The PDK used here is ASAP7 with modified .lib files: the timing, capacitance and power values were changed, while the .lef, .gds and wire RC files are unchanged. All results below are for the modified .lib, and differ from what the original PDK gives.

File: config.mk
export PLATFORM = asap7
export DESIGN_NAME = alu_issue_ctrl
export DESIGN_NICKNAME = d
export VERILOG_FILES = /design/src/rtl/alu_issue_ctrl.sv
export SDC_FILE = /design/constraint.sdc
export NUM_CORES = 2
export LEC_CHECK = 0
export BUFFER_PORTS_ARGS = -buffer_cell BUFx2_ASAP7_75t_R
export CAP_MARGIN = 10
export CORE_UTILIZATION = 47
export CORNER = TC
export DETAILED_ROUTE_END_ITERATION = 10
export PLACE_DENSITY_LB_ADDON = 0.05
export SYNTH_ARGS = -nofsm -noshare
export SYNTH_HDL_FRONTEND = slang
export SYNTH_SLANG_ARGS = --single-unit
export TC_NLDM_LIB_FILES = /design/modified/asap7sc7p5t_AO_RVT_TT_nldm_211120.lib /design/modified/asap7sc7p5t_INVBUF_RVT_TT_nldm_220122.lib /design/modified/asap7sc7p5t_OA_RVT_TT_nldm_211120.lib /design/modified/asap7sc7p5t_SIMPLE_RVT_TT_nldm_211120.lib /design/modified/asap7sc7p5t_SEQ_RVT_TT_nldm_220123.lib
File: constraint.sdc
# times in ps, capacitances in fF
create_clock -name clk_in -period 1640 [get_ports clk_in]
set_clock_uncertainty 15 [all_clocks]
set_input_delay 410 -clock clk_in [delete_from_list [all_inputs] [get_ports clk_in]]
set_output_delay 410 -clock clk_in [all_outputs]
set_load 2 [all_outputs]
File: src/rtl/alu_issue_ctrl.sv
// ---------------------------------------------------------------------------
// alu_issue_ctrl
//
// Reservation station in front of the combinational ALU. Decoded ALU/branch
// instructions are buffered until both source operands are known. Entries
// snoop the ALU and load/store result broadcasts to collect missing operands.
// At most one ready entry per cycle is moved onto the registered ALU ports.
//
// Ports
//   clk_in, rst_in         clock, synchronous active-high reset
//   rdy_in                 global enable, low freezes every register
//   flush_in               misprediction clear from the ROB
//   dsp_*                  dispatch request from the decoder
//   rs_full                registered, high once RS_SIZE-1 or more entries are busy
//   alu_cdb_*, lsb_cdb_*   result broadcasts (tag == EMPTY_TAG means idle)
//   op_type_ex .. tag_in_rob   registered ALU inputs
//
// Widths and empty values mirror the project-wide defines.v constants
// (opTypeWidth, dataWidth, immWidth, addrWidth, tagWidth, emptyTag, ...).
//
// Optional feature macro: RS_OLDEST_FIRST_EN
//   defined     : issue picks the oldest ready entry (per-entry age counter)
//   not defined : issue picks the lowest-index ready entry
// ---------------------------------------------------------------------------
module alu_issue_ctrl #(
    parameter int RS_SIZE = 16,
    parameter int IDX_W   = 4,
    parameter int OP_W    = 6,
    parameter int DATA_W  = 32,
    parameter int IMM_W   = 32,
    parameter int ADDR_W  = 32,
    parameter int TAG_W   = 5,
    parameter logic [TAG_W-1:0] EMPTY_TAG = {1'b1, {(TAG_W-1){1'b0}}}
) (
    input  logic                clk_in,
    input  logic                rst_in,
    input  logic                rdy_in,
    input  logic                flush_in,

    input  logic                dsp_valid,
    input  logic [OP_W-1:0]     dsp_op,
    input  logic [TAG_W-1:0]    dsp_qj,
    input  logic [TAG_W-1:0]    dsp_qk,
    input  logic [DATA_W-1:0]   dsp_vj,
    input  logic [DATA_W-1:0]   dsp_vk,
    input  logic [IMM_W-1:0]    dsp_imm,
    input  logic [ADDR_W-1:0]   dsp_pc,
    input  logic [TAG_W-1:0]    dsp_rob_tag,
    output logic                rs_full,

    input  logic [TAG_W-1:0]    alu_cdb_tag,
    input  logic [DATA_W-1:0]   alu_cdb_data,
    input  logic [TAG_W-1:0]    lsb_cdb_tag,
    input  logic [DATA_W-1:0]   lsb_cdb_data,

    output logic [OP_W-1:0]     op_type_ex,
    output logic [DATA_W-1:0]   data_rs1_ex,
    output logic [DATA_W-1:0]   data_rs2_ex,
    output logic [IMM_W-1:0]    imm_ex,
    output logic [ADDR_W-1:0]   pc_ex,
    output logic [TAG_W-1:0]    tag_in_rob
);

    localparam logic [OP_W-1:0]   EMPTY_OP   = '0;
    localparam logic [DATA_W-1:0] EMPTY_DATA = '0;
    localparam logic [ADDR_W-1:0] EMPTY_ADDR = '0;
    localparam logic [IMM_W-1:0]  EMPTY_IMM  = '0;

    logic [RS_SIZE-1:0] busy;
    logic [OP_W-1:0]    op_q   [RS_SIZE];
    logic [TAG_W-1:0]   qj_q   [RS_SIZE];
    logic [TAG_W-1:0]   qk_q   [RS_SIZE];
    logic [DATA_W-1:0]  vj_q   [RS_SIZE];
    logic [DATA_W-1:0]  vk_q   [RS_SIZE];
    logic [IMM_W-1:0]   imm_q  [RS_SIZE];
    logic [ADDR_W-1:0]  pc_q   [RS_SIZE];
    logic [TAG_W-1:0]   rob_q  [RS_SIZE];
`ifdef RS_OLDEST_FIRST_EN
    // age = number of busy entries dispatched after this one, so it never
    // exceeds RS_SIZE-1 and the largest age is always the oldest entry
    logic [IDX_W-1:0]   age_q  [RS_SIZE];
    logic [IDX_W-1:0]   best_age;
`endif

    logic [RS_SIZE-1:0] ready;
    logic               has_free;
    logic               has_ready;
    logic               do_dsp;
    logic [IDX_W-1:0]   free_idx;
    logic [IDX_W-1:0]   issue_idx;
    logic [IDX_W:0]     busy_cnt;

    logic [TAG_W-1:0]   dsp_qj_r;
    logic [TAG_W-1:0]   dsp_qk_r;
    logic [DATA_W-1:0]  dsp_vj_r;
    logic [DATA_W-1:0]  dsp_vk_r;

    // Readiness and occupancy come from registered state only, so a wakeup
    // captured at one edge can issue at the next edge at the earliest.
    always_comb begin
        ready    = '0;
        busy_cnt = '0;
        has_free = 1'b0;
        free_idx = '0;
        for (int i = 0; i < RS_SIZE; i++) begin
            ready[i] = busy[i] && (qj_q[i] == EMPTY_TAG) && (qk_q[i] == EMPTY_TAG);
            busy_cnt = busy_cnt + (IDX_W+1)'(busy[i]);
        end
        for (int i = RS_SIZE-1; i >= 0; i--) begin
            if (!busy[i]) begin
                has_free = 1'b1;
                free_idx = IDX_W'(i);
            end
        end
        do_dsp = dsp_valid && has_free;
    end

    // Issue selection: fixed lowest-index priority, or the largest age when
    // oldest-first ordering is compiled in.
    always_comb begin
        has_ready = 1'b0;
        issue_idx = '0;
`ifdef RS_OLDEST_FIRST_EN
        best_age  = '0;
        for (int i = 0; i < RS_SIZE; i++) begin
            if (ready[i] && (!has_ready || age_q[i] > best_age)) begin
                has_ready = 1'b1;
                issue_idx = IDX_W'(i);
                best_age  = age_q[i];
            end
        end
`else
        for (int i = RS_SIZE-1; i >= 0; i--) begin
            if (ready[i]) begin
                has_ready = 1'b1;
                issue_idx = IDX_W'(i);
            end
        end
`endif
    end

    // Same-cycle bypass: an operand being broadcast right now is taken from
    // the bus; the ALU broadcast wins if both buses carry the same tag.
    always_comb begin
        dsp_qj_r = dsp_qj;
        dsp_vj_r = dsp_vj;
        dsp_qk_r = dsp_qk;
        dsp_vk_r = dsp_vk;
        if (dsp_qj != EMPTY_TAG && dsp_qj == alu_cdb_tag) begin
            dsp_qj_r = EMPTY_TAG;
            dsp_vj_r = alu_cdb_data;
        end else if (dsp_qj != EMPTY_TAG && dsp_qj == lsb_cdb_tag) begin
            dsp_qj_r = EMPTY_TAG;
            dsp_vj_r = lsb_cdb_data;
        end
        if (dsp_qk != EMPTY_TAG && dsp_qk == alu_cdb_tag) begin
            dsp_qk_r = EMPTY_TAG;
            dsp_vk_r = alu_cdb_data;
        end else if (dsp_qk != EMPTY_TAG && dsp_qk == lsb_cdb_tag) begin
            dsp_qk_r = EMPTY_TAG;
            dsp_vk_r = lsb_cdb_data;
        end
    end

    // Entry and ALU-port registers. The dispatch slot is non-busy at the
    // start of the cycle, so it never collides with the wakeup loop or the
    // issuing slot. rs_full lags the occupancy by one edge on purpose; the
    // RS_SIZE-1 threshold leaves room for the dispatch already in flight.
    always_ff @(posedge clk_in) begin
        if (rst_in) begin
            busy        <= '0;
            rs_full     <= 1'b0;
            op_type_ex  <= EMPTY_OP;
            data_rs1_ex <= EMPTY_DATA;
            data_rs2_ex <= EMPTY_DATA;
            imm_ex      <= EMPTY_IMM;
            pc_ex       <= EMPTY_ADDR;
            tag_in_rob  <= EMPTY_TAG;
        end else if (rdy_in) begin
            rs_full <= (busy_cnt >= (IDX_W+1)'(RS_SIZE-1));
            if (flush_in) begin
                busy        <= '0;
                op_type_ex  <= EMPTY_OP;
                data_rs1_ex <= EMPTY_DATA;
                data_rs2_ex <= EMPTY_DATA;
                imm_ex      <= EMPTY_IMM;
                pc_ex       <= EMPTY_ADDR;
                tag_in_rob  <= EMPTY_TAG;
            end else begin
                for (int i = 0; i < RS_SIZE; i++) begin
                    if (busy[i]) begin
                        if (qj_q[i] != EMPTY_TAG && qj_q[i] == alu_cdb_tag) begin
                            qj_q[i] <= EMPTY_TAG;
                            vj_q[i] <= alu_cdb_data;
                        end else if (qj_q[i] != EMPTY_TAG && qj_q[i] == lsb_cdb_tag) begin
                            qj_q[i] <= EMPTY_TAG;
                            vj_q[i] <= lsb_cdb_data;
                        end
                        if (qk_q[i] != EMPTY_TAG && qk_q[i] == alu_cdb_tag) begin
                            qk_q[i] <= EMPTY_TAG;
                            vk_q[i] <= alu_cdb_data;
                        end else if (qk_q[i] != EMPTY_TAG && qk_q[i] == lsb_cdb_tag) begin
                            qk_q[i] <= EMPTY_TAG;
                            vk_q[i] <= lsb_cdb_data;
                        end
`ifdef RS_OLDEST_FIRST_EN
                        // a new arrival makes every waiting entry one older;
                        // an issuing older peer removes one younger count
                        // from nobody, a younger-than-me issue removes one
                        if (!(has_ready && issue_idx == IDX_W'(i))) begin
                            age_q[i] <= age_q[i] + IDX_W'(do_dsp)
                                      - IDX_W'(has_ready && (age_q[i] > age_q[issue_idx]));
                        end
`endif
                    end
                end

                if (has_ready) begin
                    busy[issue_idx] <= 1'b0;
                    op_type_ex      <= op_q[issue_idx];
                    data_rs1_ex     <= vj_q[issue_idx];
                    data_rs2_ex     <= vk_q[issue_idx];
                    imm_ex          <= imm_q[issue_idx];
                    pc_ex           <= pc_q[issue_idx];
                    tag_in_rob      <= rob_q[issue_idx];
                end else begin
                    op_type_ex  <= EMPTY_OP;
                    data_rs1_ex <= EMPTY_DATA;
                    data_rs2_ex <= EMPTY_DATA;
                    imm_ex      <= EMPTY_IMM;
                    pc_ex       <= EMPTY_ADDR;
                    tag_in_rob  <= EMPTY_TAG;
                end

                if (do_dsp) begin
                    busy[free_idx]  <= 1'b1;
                    op_q[free_idx]  <= dsp_op;
                    qj_q[free_idx]  <= dsp_qj_r;
                    vj_q[free_idx]  <= dsp_vj_r;
                    qk_q[free_idx]  <= dsp_qk_r;
                    vk_q[free_idx]  <= dsp_vk_r;
                    imm_q[free_idx] <= dsp_imm;
                    pc_q[free_idx]  <= dsp_pc;
                    rob_q[free_idx] <= dsp_rob_tag;
`ifdef RS_OLDEST_FIRST_EN
                    age_q[free_idx] <= '0;
`endif
                end
            end
        end
    end

endmodule

File: asap7_excerpts/config.mk
# Some lines of asap7/config.mk
# A value set with ?= is a default, which the design's own settings replace.
export DONT_USE_CELLS          = *x1p*_ASAP7* *xp*_ASAP7*
export DONT_USE_CELLS          += SDF* ICG*
export PLACE_DENSITY ?= 0.60
export MIN_ROUTING_LAYER       ?= M2
export MIN_CLK_ROUTING_LAYER   ?= M4
export MAX_ROUTING_LAYER       ?= M7
File: asap7_excerpts/tech.lef
# Some lines of asap7/lef/asap7_tech_1x_201209.lef
LAYER M1
  TYPE ROUTING ;
  DIRECTION VERTICAL ;
  PITCH 0.036 ;
  WIDTH 0.018 ;
END M1
LAYER M2
  TYPE ROUTING ;
  DIRECTION HORIZONTAL ;
  WIDTH 0.018 ;
  PITCH 0.045 0.036 ;
END M2
LAYER M3
  TYPE ROUTING ;
  DIRECTION VERTICAL ;
  PITCH 0.036 ;
  WIDTH 0.018 ;
END M3
LAYER M4
  TYPE ROUTING ;
  DIRECTION HORIZONTAL ;
  PITCH 0.048 ;
  WIDTH 0.024 ;
END M4
LAYER M5
  TYPE ROUTING ;
  DIRECTION VERTICAL ;
  PITCH 0.048 ;
  WIDTH 0.024 ;
END M5
LAYER M6
  TYPE ROUTING ;
  DIRECTION HORIZONTAL ;
  PITCH 0.064 ;
  WIDTH 0.032 ;
END M6
LAYER M7
  TYPE ROUTING ;
  DIRECTION VERTICAL ;
  PITCH 0.064 ;
  WIDTH 0.032 ;
  TYPE ROUTING ;
  DIRECTION VERTICAL ;
END M7
# Some lines of asap7/lef/asap7sc7p5t_28_R_1x_220121a.lef
SITE asap7sc7p5t
  CLASS CORE ;
  SIZE 0.054 BY 0.270 ;
END asap7sc7p5t
File: asap7_excerpts/setRC.tcl
# Some lines of asap7/setRC.tcl
# Resistance in kohm and capacitance in fF, per um of wire. Final timing uses extracted values instead.
set_layer_rc -layer M2 -resistance 4.62311E-02 -capacitance 1.84542E-01
set_layer_rc -layer M3 -resistance 3.63251E-02 -capacitance 1.53955E-01
set_layer_rc -layer M4 -resistance 2.03083E-02 -capacitance 1.89434E-01
set_layer_rc -layer M5 -resistance 1.93005E-02 -capacitance 1.71593E-01
set_layer_rc -layer M6 -resistance 1.18619E-02 -capacitance 1.76146E-01
set_layer_rc -layer M7 -resistance 1.25311E-02 -capacitance 1.47030E-01
set_wire_rc -signal -resistance 3.23151E-02 -capacitance 1.73323E-01
set_wire_rc -clock -resistance 5.13971E-02 -capacitance 1.44549E-01
File: asap7_excerpts/modified/cells.lib
/* Modified .lib (not the original ASAP7 values) */
/* An excerpt, not the whole library; the values are the modified ones that the flow read. It holds,
   for a selection of cell families, the type with the most total area after synthesis. Some cells
   of the worst setup path after synthesis are included. Some of that path's arcs have their delay
   table, with only the index points near the path's slews and loads. Where several tables fit an
   arc's edges, the slowest sets its delay; tables that set no delay on this path are left out.
   Further tables are examples, with their first few index points only. Units and nominal
   conditions, the same in each file, are given once. Other cells, attributes and tables are
   omitted. */
/* /design/modified/asap7sc7p5t_AO_RVT_TT_nldm_211120.lib (modified) */
library (asap7sc7p5t_AO_RVT_TT_nldm_211120) {
  delay_model : table_lookup;
  capacitive_load_unit (1,ff);
  leakage_power_unit : "1pW";
  time_unit : "1ps";
  voltage_unit : "1V";
  nom_voltage : 0.7;
  lu_table_template (delay_template_7x7_x1) {
    variable_1 : input_net_transition;
    variable_2 : total_output_net_capacitance;
  }
  power_lut_template (power_template_7x7_x1) {
    variable_1 : input_transition_time;
    variable_2 : total_output_net_capacitance;
  }
  cell (AO21x1_ASAP7_75t_R) {
    area : 0.08748;
    leakage_power () {
      value : 58.2398;
    }
    pin (Y) {
      direction : output;
      function : "(A1 * A2) + (B)";
      internal_power () {
        related_pin : "B";
        when : "(!A1 * !A2)";
        rise_power (power_template_7x7_x1) {
          index_1 ("5, 10");
          index_2 ("0.72, 1.44, 2.88");
          values ( \
            "0.150597, 0.156638, 0.161583", \
            "0.144399, 0.150098, 0.155225" \
          );
        }
      }
    }
    pin (A1) {
      direction : input;
      capacitance : 0.572706;
      rise_capacitance : 0.572706;
      fall_capacitance : 0.563903;
    }
    pin (A2) {
      direction : input;
      capacitance : 0.587121;
      rise_capacitance : 0.587121;
      fall_capacitance : 0.586698;
    }
    pin (B) {
      direction : input;
      capacitance : 0.587859;
      rise_capacitance : 0.581445;
      fall_capacitance : 0.587859;
    }
  }
  cell (AO221x1_ASAP7_75t_R) {
    area : 0.1458;
    pin (Y) {
      direction : output;
      function : "(A1 * A2) + (B1 * B2) + (C)";
      timing () {
        related_pin : "C";
        timing_sense : positive_unate;
        timing_type : combinational;
        when : "(A1 * !A2 * B1 * !B2)";
        cell_fall (delay_template_7x7_x1) {
          index_1 ("5, 10, 20, 40");
          index_2 ("0.72, 1.44, 2.88");
          values ( \
            "53.0976, 59.5828, 70.3314", \
            "55.3397, 61.8535, 72.6304", \
            "59.7872, 66.3309, 77.091", \
            "68.3651, 74.9023, 85.7049" \
          );
        }
      }
    }
    pin (A1) {
      direction : input;
      capacitance : 0.486067;
      rise_capacitance : 0.478869;
      fall_capacitance : 0.486067;
    }
    pin (A2) {
      direction : input;
      capacitance : 0.450734;
      rise_capacitance : 0.448454;
      fall_capacitance : 0.450734;
    }
    pin (B1) {
      direction : input;
      capacitance : 0.533371;
      rise_capacitance : 0.533174;
      fall_capacitance : 0.533371;
    }
    pin (B2) {
      direction : input;
      capacitance : 0.499503;
      rise_capacitance : 0.499503;
      fall_capacitance : 0.493787;
    }
    pin (C) {
      direction : input;
      capacitance : 0.496108;
      rise_capacitance : 0.48951;
      fall_capacitance : 0.496108;
    }
  }
}
/* /design/modified/asap7sc7p5t_INVBUF_RVT_TT_nldm_220122.lib (modified) */
library (asap7sc7p5t_INVBUF_RVT_TT_nldm_211120) {
  lu_table_template (delay_template_7x7_x1) {
    variable_1 : input_net_transition;
    variable_2 : total_output_net_capacitance;
  }
  power_lut_template (power_template_7x7_x1) {
    variable_1 : input_transition_time;
    variable_2 : total_output_net_capacitance;
  }
  cell (BUFx2_ASAP7_75t_R) {
    area : 0.0729;
    leakage_power () {
      value : 99.591;
    }
    pin (Y) {
      direction : output;
      function : "A";
      timing () {
        related_pin : "A";
        timing_sense : positive_unate;
        timing_type : combinational;
        cell_rise (delay_template_7x7_x1) {
          index_1 ("5, 10, 20, 40");
          index_2 ("2.88, 5.76, 11.52, 23.04");
          values ( \
            "30.1272, 39.016, 56.0333, 89.6302", \
            "32.6683, 41.7199, 58.6359, 92.1958", \
            "37.507, 46.3566, 63.2687, 96.8978", \
            "45.6288, 54.5707, 71.555, 105.098" \
          );
        }
      }
      internal_power () {
        related_pin : "A";
        rise_power (power_template_7x7_x1) {
          index_1 ("5, 10");
          index_2 ("1.44, 2.88");
          values ( \
            "0.163365, 0.171178", \
            "0.159939, 0.167103" \
          );
        }
      }
    }
    pin (A) {
      direction : input;
      capacitance : 0.528936;
      rise_capacitance : 0.528936;
      fall_capacitance : 0.528888;
    }
  }
  cell (INVx1_ASAP7_75t_R) {
    area : 0.04374;
    leakage_power () {
      value : 37.3459;
    }
    pin (Y) {
      direction : output;
      function : "!A";
      timing () {
        related_pin : "A";
        timing_sense : negative_unate;
        timing_type : combinational;
        cell_rise (delay_template_7x7_x1) {
          index_1 ("20, 40, 80");
          index_2 ("0.72, 1.44");
          values ( \
            "12.9844, 17.1008", \
            "17.5727, 23.1824", \
            "23.6139, 31.4981" \
          );
        }
      }
    }
    pin (A) {
      direction : input;
      capacitance : 0.675722;
      rise_capacitance : 0.675722;
      fall_capacitance : 0.675415;
    }
  }
}
/* /design/modified/asap7sc7p5t_OA_RVT_TT_nldm_211120.lib (modified) */
library (asap7sc7p5t_OA_RVT_TT_nldm_211120) {
  lu_table_template (delay_template_7x7_x1) {
    variable_1 : input_net_transition;
    variable_2 : total_output_net_capacitance;
  }
  cell (OA211x2_ASAP7_75t_R) {
    area : 0.11664;
    leakage_power () {
      value : 102.99;
    }
    pin (Y) {
      direction : output;
      function : "(A1 * B * C) + (A2 * B * C)";
      timing () {
        related_pin : "B";
        timing_sense : positive_unate;
        timing_type : combinational;
        when : "(A1 * A2 * C)";
        cell_fall (delay_template_7x7_x1) {
          index_1 ("20, 40");
          index_2 ("1.44, 2.88, 5.76");
          values ( \
            "44.5507, 49.0165, 56.1577", \
            "52.9779, 57.3846, 64.5822" \
          );
        }
      }
    }
    pin (A1) {
      direction : input;
      capacitance : 0.541782;
      rise_capacitance : 0.536267;
      fall_capacitance : 0.541782;
    }
    pin (A2) {
      direction : input;
      capacitance : 0.573768;
      rise_capacitance : 0.573483;
      fall_capacitance : 0.573768;
    }
    pin (B) {
      direction : input;
      capacitance : 0.437131;
      rise_capacitance : 0.437131;
      fall_capacitance : 0.430179;
    }
    pin (C) {
      direction : input;
      capacitance : 0.448944;
      rise_capacitance : 0.448944;
      fall_capacitance : 0.4394;
    }
  }
}
/* /design/modified/asap7sc7p5t_SIMPLE_RVT_TT_nldm_211120.lib (modified) */
library (asap7sc7p5t_SIMPLE_RVT_TT_nldm_211120) {
  lu_table_template (delay_template_7x7_x1) {
    variable_1 : input_net_transition;
    variable_2 : total_output_net_capacitance;
  }
  cell (AND3x1_ASAP7_75t_R) {
    area : 0.08748;
    leakage_power () {
      value : 63.4788;
    }
    pin (Y) {
      direction : output;
      function : "(A * B * C)";
    }
    pin (A) {
      direction : input;
      capacitance : 0.53078;
      rise_capacitance : 0.530192;
      fall_capacitance : 0.53078;
    }
    pin (B) {
      direction : input;
      capacitance : 0.497714;
      rise_capacitance : 0.497714;
      fall_capacitance : 0.486991;
    }
    pin (C) {
      direction : input;
      capacitance : 0.497061;
      rise_capacitance : 0.497061;
      fall_capacitance : 0.485349;
    }
  }
  cell (AND5x1_ASAP7_75t_R) {
    area : 0.11664;
    pin (Y) {
      direction : output;
      function : "(A * B * C * D * E)";
      timing () {
        related_pin : "C";
        timing_sense : positive_unate;
        timing_type : combinational;
        cell_fall (delay_template_7x7_x1) {
          index_1 ("10, 20, 40");
          index_2 ("5.76, 11.52, 23.04");
          values ( \
            "56.9521, 84.1986, 138.424", \
            "62.3101, 89.5639, 143.772", \
            "72.0543, 99.3199, 153.561" \
          );
        }
      }
    }
    pin (A) {
      direction : input;
      capacitance : 0.463909;
      rise_capacitance : 0.462189;
      fall_capacitance : 0.463909;
    }
    pin (B) {
      direction : input;
      capacitance : 0.420896;
      rise_capacitance : 0.420896;
      fall_capacitance : 0.411282;
    }
    pin (C) {
      direction : input;
      capacitance : 0.420061;
      rise_capacitance : 0.420061;
      fall_capacitance : 0.409397;
    }
    pin (D) {
      direction : input;
      capacitance : 0.421356;
      rise_capacitance : 0.421356;
      fall_capacitance : 0.40974;
    }
    pin (E) {
      direction : input;
      capacitance : 0.454522;
      rise_capacitance : 0.454522;
      fall_capacitance : 0.442004;
    }
  }
  cell (FAx1_ASAP7_75t_R) {
    area : 0.20412;
    leakage_power () {
      value : 95.4851;
    }
    pin (CON) {
      direction : output;
      function : "(!A * !B) + (!A * !CI) + (!B * !CI)";
      timing () {
        related_pin : "A";
        timing_sense : negative_unate;
        timing_type : combinational;
        cell_rise (delay_template_7x7_x1) {
          index_1 ("5, 10");
          index_2 ("0.72, 1.44, 2.88");
          values ( \
            "20.4008, 26.3852, 38.2888", \
            "22.1001, 28.1417, 40.0306" \
          );
        }
      }
    }
    pin (SN) {
      direction : output;
      function : "(A * B * !CI) + (A * !B * CI) + (!A * B * CI) + (!A * !B * !CI)";
    }
    pin (A) {
      direction : input;
      capacitance : 1.60772;
      rise_capacitance : 1.6045;
      fall_capacitance : 1.60772;
    }
    pin (B) {
      direction : input;
      capacitance : 1.7571;
      rise_capacitance : 1.75636;
      fall_capacitance : 1.7571;
    }
    pin (CI) {
      direction : input;
      capacitance : 1.31512;
      rise_capacitance : 1.31322;
      fall_capacitance : 1.31512;
    }
  }
  cell (NAND2x1_ASAP7_75t_R) {
    area : 0.08748;
    leakage_power () {
      value : 57.4784;
    }
    pin (Y) {
      direction : output;
      function : "(!A) + (!B)";
      timing () {
        related_pin : "B";
        timing_sense : negative_unate;
        timing_type : combinational;
        cell_fall (delay_template_7x7_x1) {
          index_1 ("40, 80, 160");
          index_2 ("2.88, 5.76");
          values ( \
            "34.519, 48.8045", \
            "44.7304, 64.1461", \
            "57.3131, 83.8989" \
          );
        }
      }
    }
    pin (A) {
      direction : input;
      capacitance : 1.29714;
      rise_capacitance : 1.29714;
      fall_capacitance : 1.2497;
    }
    pin (B) {
      direction : input;
      capacitance : 1.29733;
      rise_capacitance : 1.29538;
      fall_capacitance : 1.29733;
    }
  }
  cell (NOR2x1_ASAP7_75t_R) {
    area : 0.08748;
    leakage_power () {
      value : 50.0583;
    }
    pin (Y) {
      direction : output;
      function : "(!A * !B)";
      timing () {
        related_pin : "A";
        timing_sense : negative_unate;
        timing_type : combinational;
        cell_rise (delay_template_7x7_x1) {
          index_1 ("5, 10, 20");
          index_2 ("0.72, 1.44");
          values ( \
            "14.0542, 18.3027", \
            "16.3311, 20.6131", \
            "19.9461, 24.711" \
          );
        }
      }
    }
    pin (A) {
      direction : input;
      capacitance : 1.22166;
      rise_capacitance : 1.17577;
      fall_capacitance : 1.22166;
    }
    pin (B) {
      direction : input;
      capacitance : 1.24096;
      rise_capacitance : 1.24096;
      fall_capacitance : 1.23795;
    }
  }
  cell (OR3x1_ASAP7_75t_R) {
    area : 0.08748;
    leakage_power () {
      value : 65.1991;
    }
    pin (Y) {
      direction : output;
      function : "(A) + (B) + (C)";
      timing () {
        related_pin : "C";
        timing_sense : positive_unate;
        timing_type : combinational;
        cell_fall (delay_template_7x7_x1) {
          index_1 ("10, 20, 40");
          index_2 ("0.72, 1.44");
          values ( \
            "43.0295, 48.3528", \
            "46.1205, 51.4364", \
            "51.5786, 56.9468" \
          );
        }
      }
    }
    pin (A) {
      direction : input;
      capacitance : 0.763047;
      rise_capacitance : 0.763047;
      fall_capacitance : 0.760341;
    }
    pin (B) {
      direction : input;
      capacitance : 0.71345;
      rise_capacitance : 0.698848;
      fall_capacitance : 0.71345;
    }
    pin (C) {
      direction : input;
      capacitance : 0.713819;
      rise_capacitance : 0.697855;
      fall_capacitance : 0.713819;
    }
  }
  cell (XNOR2x2_ASAP7_75t_R) {
    area : 0.16038;
    leakage_power () {
      value : 115.903;
    }
    pin (Y) {
      direction : output;
      function : "(A * B) + (!A * !B)";
      timing () {
        related_pin : "B";
        timing_sense : negative_unate;
        timing_type : combinational;
        when : "!A";
        cell_fall (delay_template_7x7_x1) {
          index_1 ("20, 40, 80");
          index_2 ("1.44, 2.88");
          values ( \
            "42.4444, 46.4901", \
            "46.7996, 50.84", \
            "53.0481, 57.0593" \
          );
        }
      }
    }
    pin (A) {
      direction : input;
      capacitance : 0.84621;
      rise_capacitance : 0.842502;
      fall_capacitance : 0.84621;
    }
    pin (B) {
      direction : input;
      capacitance : 0.818103;
      rise_capacitance : 0.818103;
      fall_capacitance : 0.72712;
    }
  }
}
/* /design/modified/asap7sc7p5t_SEQ_RVT_TT_nldm_220123.lib (modified) */
library (asap7sc7p5t_SEQ_RVT_TT_nldm_220123) {
  lu_table_template (delay_template_7x7) {
    variable_1 : input_net_transition;
    variable_2 : total_output_net_capacitance;
  }
  power_lut_template (passive_power_template_7x1) {
    variable_1 : input_transition_time;
  }
  cell (DFFHQNx1_ASAP7_75t_R) {
    area : 0.2916;
    leakage_power () {
      value : 103.382;
    }
    pin (QN) {
      direction : output;
      function : "IQN";
      timing () {
        related_pin : "CLK";
        timing_sense : non_unate;
        timing_type : rising_edge;
        cell_rise (delay_template_7x7) {
          index_1 ("5, 10, 20");
          index_2 ("0.72, 1.44, 2.88");
          values ( \
            "51.1053, 56.4168, 65.0674", \
            "52.9863, 58.3038, 66.9563", \
            "56.5379, 61.8568, 70.5084" \
          );
        }
      }
    }
    pin (CLK) {
      direction : input;
      capacitance : 0.545946;
      rise_capacitance : 0.545637;
      fall_capacitance : 0.545946;
      internal_power () {
        when : "(!D * !QN)";
        fall_power (passive_power_template_7x1) {
          index_1 ("5, 10");
          values ( \
            "0.877971, 0.87272" \
          );
        }
      }
    }
    pin (D) {
      direction : input;
      capacitance : 0.642645;
      rise_capacitance : 0.642645;
      fall_capacitance : 0.639062;
    }
    ff (IQN,IQNN) {
      clocked_on : "CLK";
      next_state : "!D";
    }
  }
}
(results with the modified .lib)
Use of the excerpt's cells after synthesis
{ "synth_cells_by_type": {"columns": ["lib_cell", "count", "total_area_um2"], "rows": [
  ["DFFHQNx1", 2540, 740.664],
  ["AO21x1", 2446, 213.976],
  ["BUFx2", 1978, 144.196],
  ["NOR2x1", 1572, 137.519],
  ["OA211x2", 848, 98.911],
  ["AND3x1", 997, 87.218],
  ["NAND2x1", 829, 72.521],
  ["AO221x1", 483, 70.421],
  ["OR3x1", 793, 69.372],
  ["INVx1", 812, 35.517],
  ["XNOR2x2", 161, 25.821],
  ["AND5x1", 18, 2.100],
  ["FAx1", 7, 1.429],
  ["types not in the excerpt (32)", 3897, 483.852],
  ["total", 17381, 2183.515]
]} }

Cell delays on the worst setup path before layout
OpenSTA, ideal clock, no wires.
{ "synth_path_start": {"path_kind": "input to register", "port_arrival_ps": 410.0} }
{ "synth_arcs": {"columns": ["lib_cell", "arc", "edges", "input_transition_ps", "fanout", "load_cap_fF", "cell_delay_ps", "out_arrival_ps"], "rows": [
  ["BUFx2", "A -> Y", "rise -> rise", 0.0, 7, 5.18, 34.5, 444.5],
  ["BUFx2", "A -> Y", "rise -> rise", 38.8, 10, 8.03, 60.8, 505.3],
  ["XNOR2x2", "B -> Y", "rise -> fall", 57.4, 1, 0.71, 47.5, 552.8],
  ["OR3x1", "C -> Y", "fall -> fall", 11.1, 1, 0.73, 43.5, 596.3],
  ["OR4x1", "D -> Y", "fall -> fall", 17.8, 2, 1.63, 65.3, 661.5],
  ["AND5x1", "C -> Y", "fall -> fall", 30.3, 6, 4.06, 59.3, 720.8],
  ["NAND2x1", "B -> Y", "fall -> rise", 45.6, 7, 4.60, 57.8, 778.6],
  ["NAND2x1", "B -> Y", "rise -> fall", 81.5, 10, 5.41, 62.1, 840.7],
  ["BUFx2", "A -> Y", "fall -> fall", 76.8, 10, 5.44, 68.7, 909.4],
  ["OA211x2", "B -> Y", "fall -> fall", 36.3, 1, 0.50, 48.5, 958.0],
  ["AO221x1", "C -> Y", "fall -> fall", 13.7, 1, 0.68, 56.6, 1014.6],
  ["INVx1", "A -> Y", "fall -> rise", 22.1, 1, 0.64, 13.0, 1027.6]
]} }
{ "synth_capture": {"arrival_ps": 1027.6, "required_ps": 1602.5, "slack_ps": 574.9} }

(results with the modified .lib)
==> out/results.ini <==
[synth]
yosys.area_share.simple_pct = 23.0
synth_nets = 17600
async_flop_share_pct = 0
synth_ff_type = DFFHQNx1
synth_area_um2 = 2180
yosysWarnings = 1
synth_comb_area_leader = compound AO/OA/AOI/OAI gates
synth_compound_area_share_pct = 32.2
yosys.cell_types.count = 45
synthCells = 17400
ys_seq_area_share_pct = 33.9
ys_ff_latch = 2540
syn_avg_cell_area_um2 = 0.126
yosys.area_share.adder_pct = 0.0714
yosys.area_share.xor_xnor_pct = 2.35

[clocking]
root_buffer = BUFx16f
cts_hold_buffers = 0
clk_path_buf_depth = 4
cts_tree = built
post-cts-setup-buffers = 0
path_clk_slew_ps = 26
cts_resized = 0
insertion_delay_ps = 205
cts_max_level = 4
cts.sinks = 2540
cts_buffers = 162

[finish]
drive_gt1_share_pct = 21.9
syn_to_final_growth_pct = 2.28
final_nets = 16700
fill_cells = 24300
n_antenna_cell = 0

[critical_path]
setup.worst_path.start_class = input port
max_stage_delay_ps = 116
path_common_cell = BUFx3
rr_endpoint = data_rs2_ex[25]
r2r_cells = 13
path_buf_inv = 7
cp_slowest_cell = BUFx3
worstPathCellList = BUFx2 -> BUFx3 -> XNOR2x2 -> OR5x1 -> OR4x1 -> BUFx3 -> INVx1 -> AO21x2 -> BUFx3 -> INVx1 -> AND2x2 -> BUFx3 -> AOI21x1
crit_type = input port to flip-flop
r2r-start = busy[14]
worst_ep_required_time_ps = 1788
cp-end-kind = flip-flop
cp.arrival_ps = 1346
ff2ff_setup_slack_ps = 470
crit_family = buffers and inverters
critical_path_peak_fanout = 37

[timing]
fin_crit_sh_pct = 73.0
fmax_mhz = 835
final-setup-viol-count = 0
slew_violations = 52
tns_ps = 0
slew_headroom_pct = -13.0
final.setup.worst_slack_ps = 442
worst_slew_pin_slew_ps = 362
hold_viol_final = 0
rsz0062_at_grt = no
period_minus_slack_ps = 1198

[outcome]
outcome = complete, but fails checks
violations = max-slew violations

[die]
die_h_um = 70.2
die_w_um = 70.2
rows = 252
start_util_pct = 47.1
fp.coreArea_um2 = 4630
io_pins = 368
die_area_um2 = 4920

[detailed_routing]
drcViolationCount = 0
drtAntennaViolNets = 0
totalWireLength_um = 83200
via_per_inst = 10.4
first_pass_iters = 8
drtIter0Drc = 4506
via_count = 181000
wire_per_inst_um = 4.80

[pwr]
ir_drop_uv = 1230
p_per_area_nw_per_um2 = 2380
p_leak_uw = 1.25

[min_path]
holdPathStages = 1
hold_class = flip-flop to flip-flop
hold_end = vk_q[1][0]
hp-start = vk_q[1][0]

[run]
cap_viol_max_count = 0

[global_routing]
grt_pass1_wl_um = 111000
grtUsageTotal_pct = 19.1
grt_pass1_vias = 145000
grt-ovfl-total = 0
grt_max_degree = 99

[placement]
hpwlAfterDp_um = 51900
io_buffers = 367
pre_cts_ws_ps = 281
gp_congestion = 0.649

## worst max path at each step
stage                               from            to  slack, ps  cells after the start
after CTS                 lsb_cdb_tag[4]   vj_q[13][5]        508                     14
after global routing      lsb_cdb_tag[4]   vj_q[13][5]        456                     14
after floorplan           alu_cdb_tag[3]   vj_q[4][25]        575                     12
final                     lsb_cdb_tag[3]    vj_q[9][3]        442                     13
after global placement    lsb_cdb_tag[4]  vj_q[13][11]        287                     14
after detailed placement  lsb_cdb_tag[4]  vj_q[13][14]        281                     14
## cell families after synthesis
kind of cell | count (synthesis)
flops | 2540
compound gates | 6038
xor+xnor | 320
fa+ha+maj | 8
buf+inv | 2859
simple gates | 5616
## where the power goes
part	switching (uW)	leakage [uW]	total, uW	internal (uW)
combinational	243	0.905	526	281
sequential	44.7	0.245	2930	2890
clock	789	0.101	1870	1080
## cell usage in the layout, fill, tap and decap left out, types with 53 or more instances in the layout
| cell | netlist | final |
|---|---|---|
| AOI22x1 | 142 | 142 |
| XNOR2x2 | 161 | 161 |
| AND3x1 | 997 | 997 |
| NOR2x1 | 1572 | 1572 |
| AO211x2 | 142 | 142 |
| OAI22x1 | 53 | 53 |
| OAI21x1 | 164 | 164 |
| AO221x1 | 483 | 483 |
| BUFx2 | 1978 | 366 |
| OR3x1 | 793 | 793 |
| OR4x1 | 313 | 313 |
| OA21x2 | 212 | 212 |
| AOI21x1 | 526 | 526 |
| AO21x1 | 2446 | 2438 |
| INVx1 | 812 | 812 |
| BUFx6f | 4 | 203 |
| AO22x1 | 319 | 319 |
| BUFx24 | 0 | 151 |
| AND4x1 | 219 | 219 |
| AND2x2 | 643 | 643 |
| AOI221x1 | 145 | 145 |
| XOR2x2 | 159 | 159 |
| BUFx3 | 54 | 387 |
| AO32x1 | 231 | 231 |
| OR2x2 | 195 | 195 |
| NAND2x1 | 829 | 828 |
| AOI211x1 | 316 | 316 |
| OA211x2 | 848 | 848 |
| DFFHQNx1 | 2540 | 2540 |
## final cells by class
cell class | instances | area (um^2) | share of cell area, %
multi-input combinational | 12000 | 1260 | 56.3
sequential | 2540 | 741 | 33.2
timing repair buffer | 956 | 90.1 | 4.04
clock buffer | 250 | 84.5 | 3.79
inverter | 812 | 35.5 | 1.59
tap | 758 | 22.1 | 0.990
clock inverter | 40 | 3.60 | 0.161
## flip-flops by register name (all words and copies together), names as in the netlist, 5 cells and up
name         cells
busy            16
data_rs1_ex     32
data_rs2_ex     32
imm_ex          32
imm_q          512
op_q            96
op_type_ex       6
pc_ex           32
pc_q           512
qj_q            80
qk_q            80
rob_q           80
tag_in_rob       5
vj_q           512
vk_q           512
## cells in the mapped netlist, types with 195 or more instances
master	n	area, um^2
DFFHQNx1	2540	741
AO21x1	2446	214
BUFx2	1978	144
NOR2x1	1572	138
AND3x1	997	87.2
OA211x2	848	98.9
NAND2x1	829	72.5
INVx1	812	35.5
OR3x1	793	69.4
AND2x2	643	56.2
AOI21x1	526	61.4
AO221x1	483	70.4
AO22x1	319	41.9
AOI211x1	316	55.3
OR4x1	313	31.9
AO32x1	231	26.9
AND4x1	219	22.4
OA21x2	212	21.6
OR2x2	195	17.1
## routing by layer
layer	wire, um	vias to the layer above	global-route usage, %
M7	13	-	0
M6	103	4	0.0485
M5	3660	88	5.06
M4	11800	2042	7.56
M3	39200	15900	38.7
M2	28400	103000	42.0
M1	-	60100	-
## per-stage QoR
step | power [uW] | instance area (um^2) | instances | hold WS [ps] | utilization [%]
6_report | 5320 | 2230 | 17300 | 44.0 | 48.2
3_5_place_dp | 3560 | 2150 | 17000 | 43.3 | 46.3
5_1_grt | 5390 | 2230 | 17300 | 45.3 | 48.2
2_1_floorplan | 3470 | 2180 | 17400 | 41.2 | -
4_1_cts | 5310 | 2230 | 17300 | 43.4 | 48.2
3_3_place_gp | 3560 | 2150 | 17000 | 42.7 | 46.3
(Power assumes the default switching activity.)
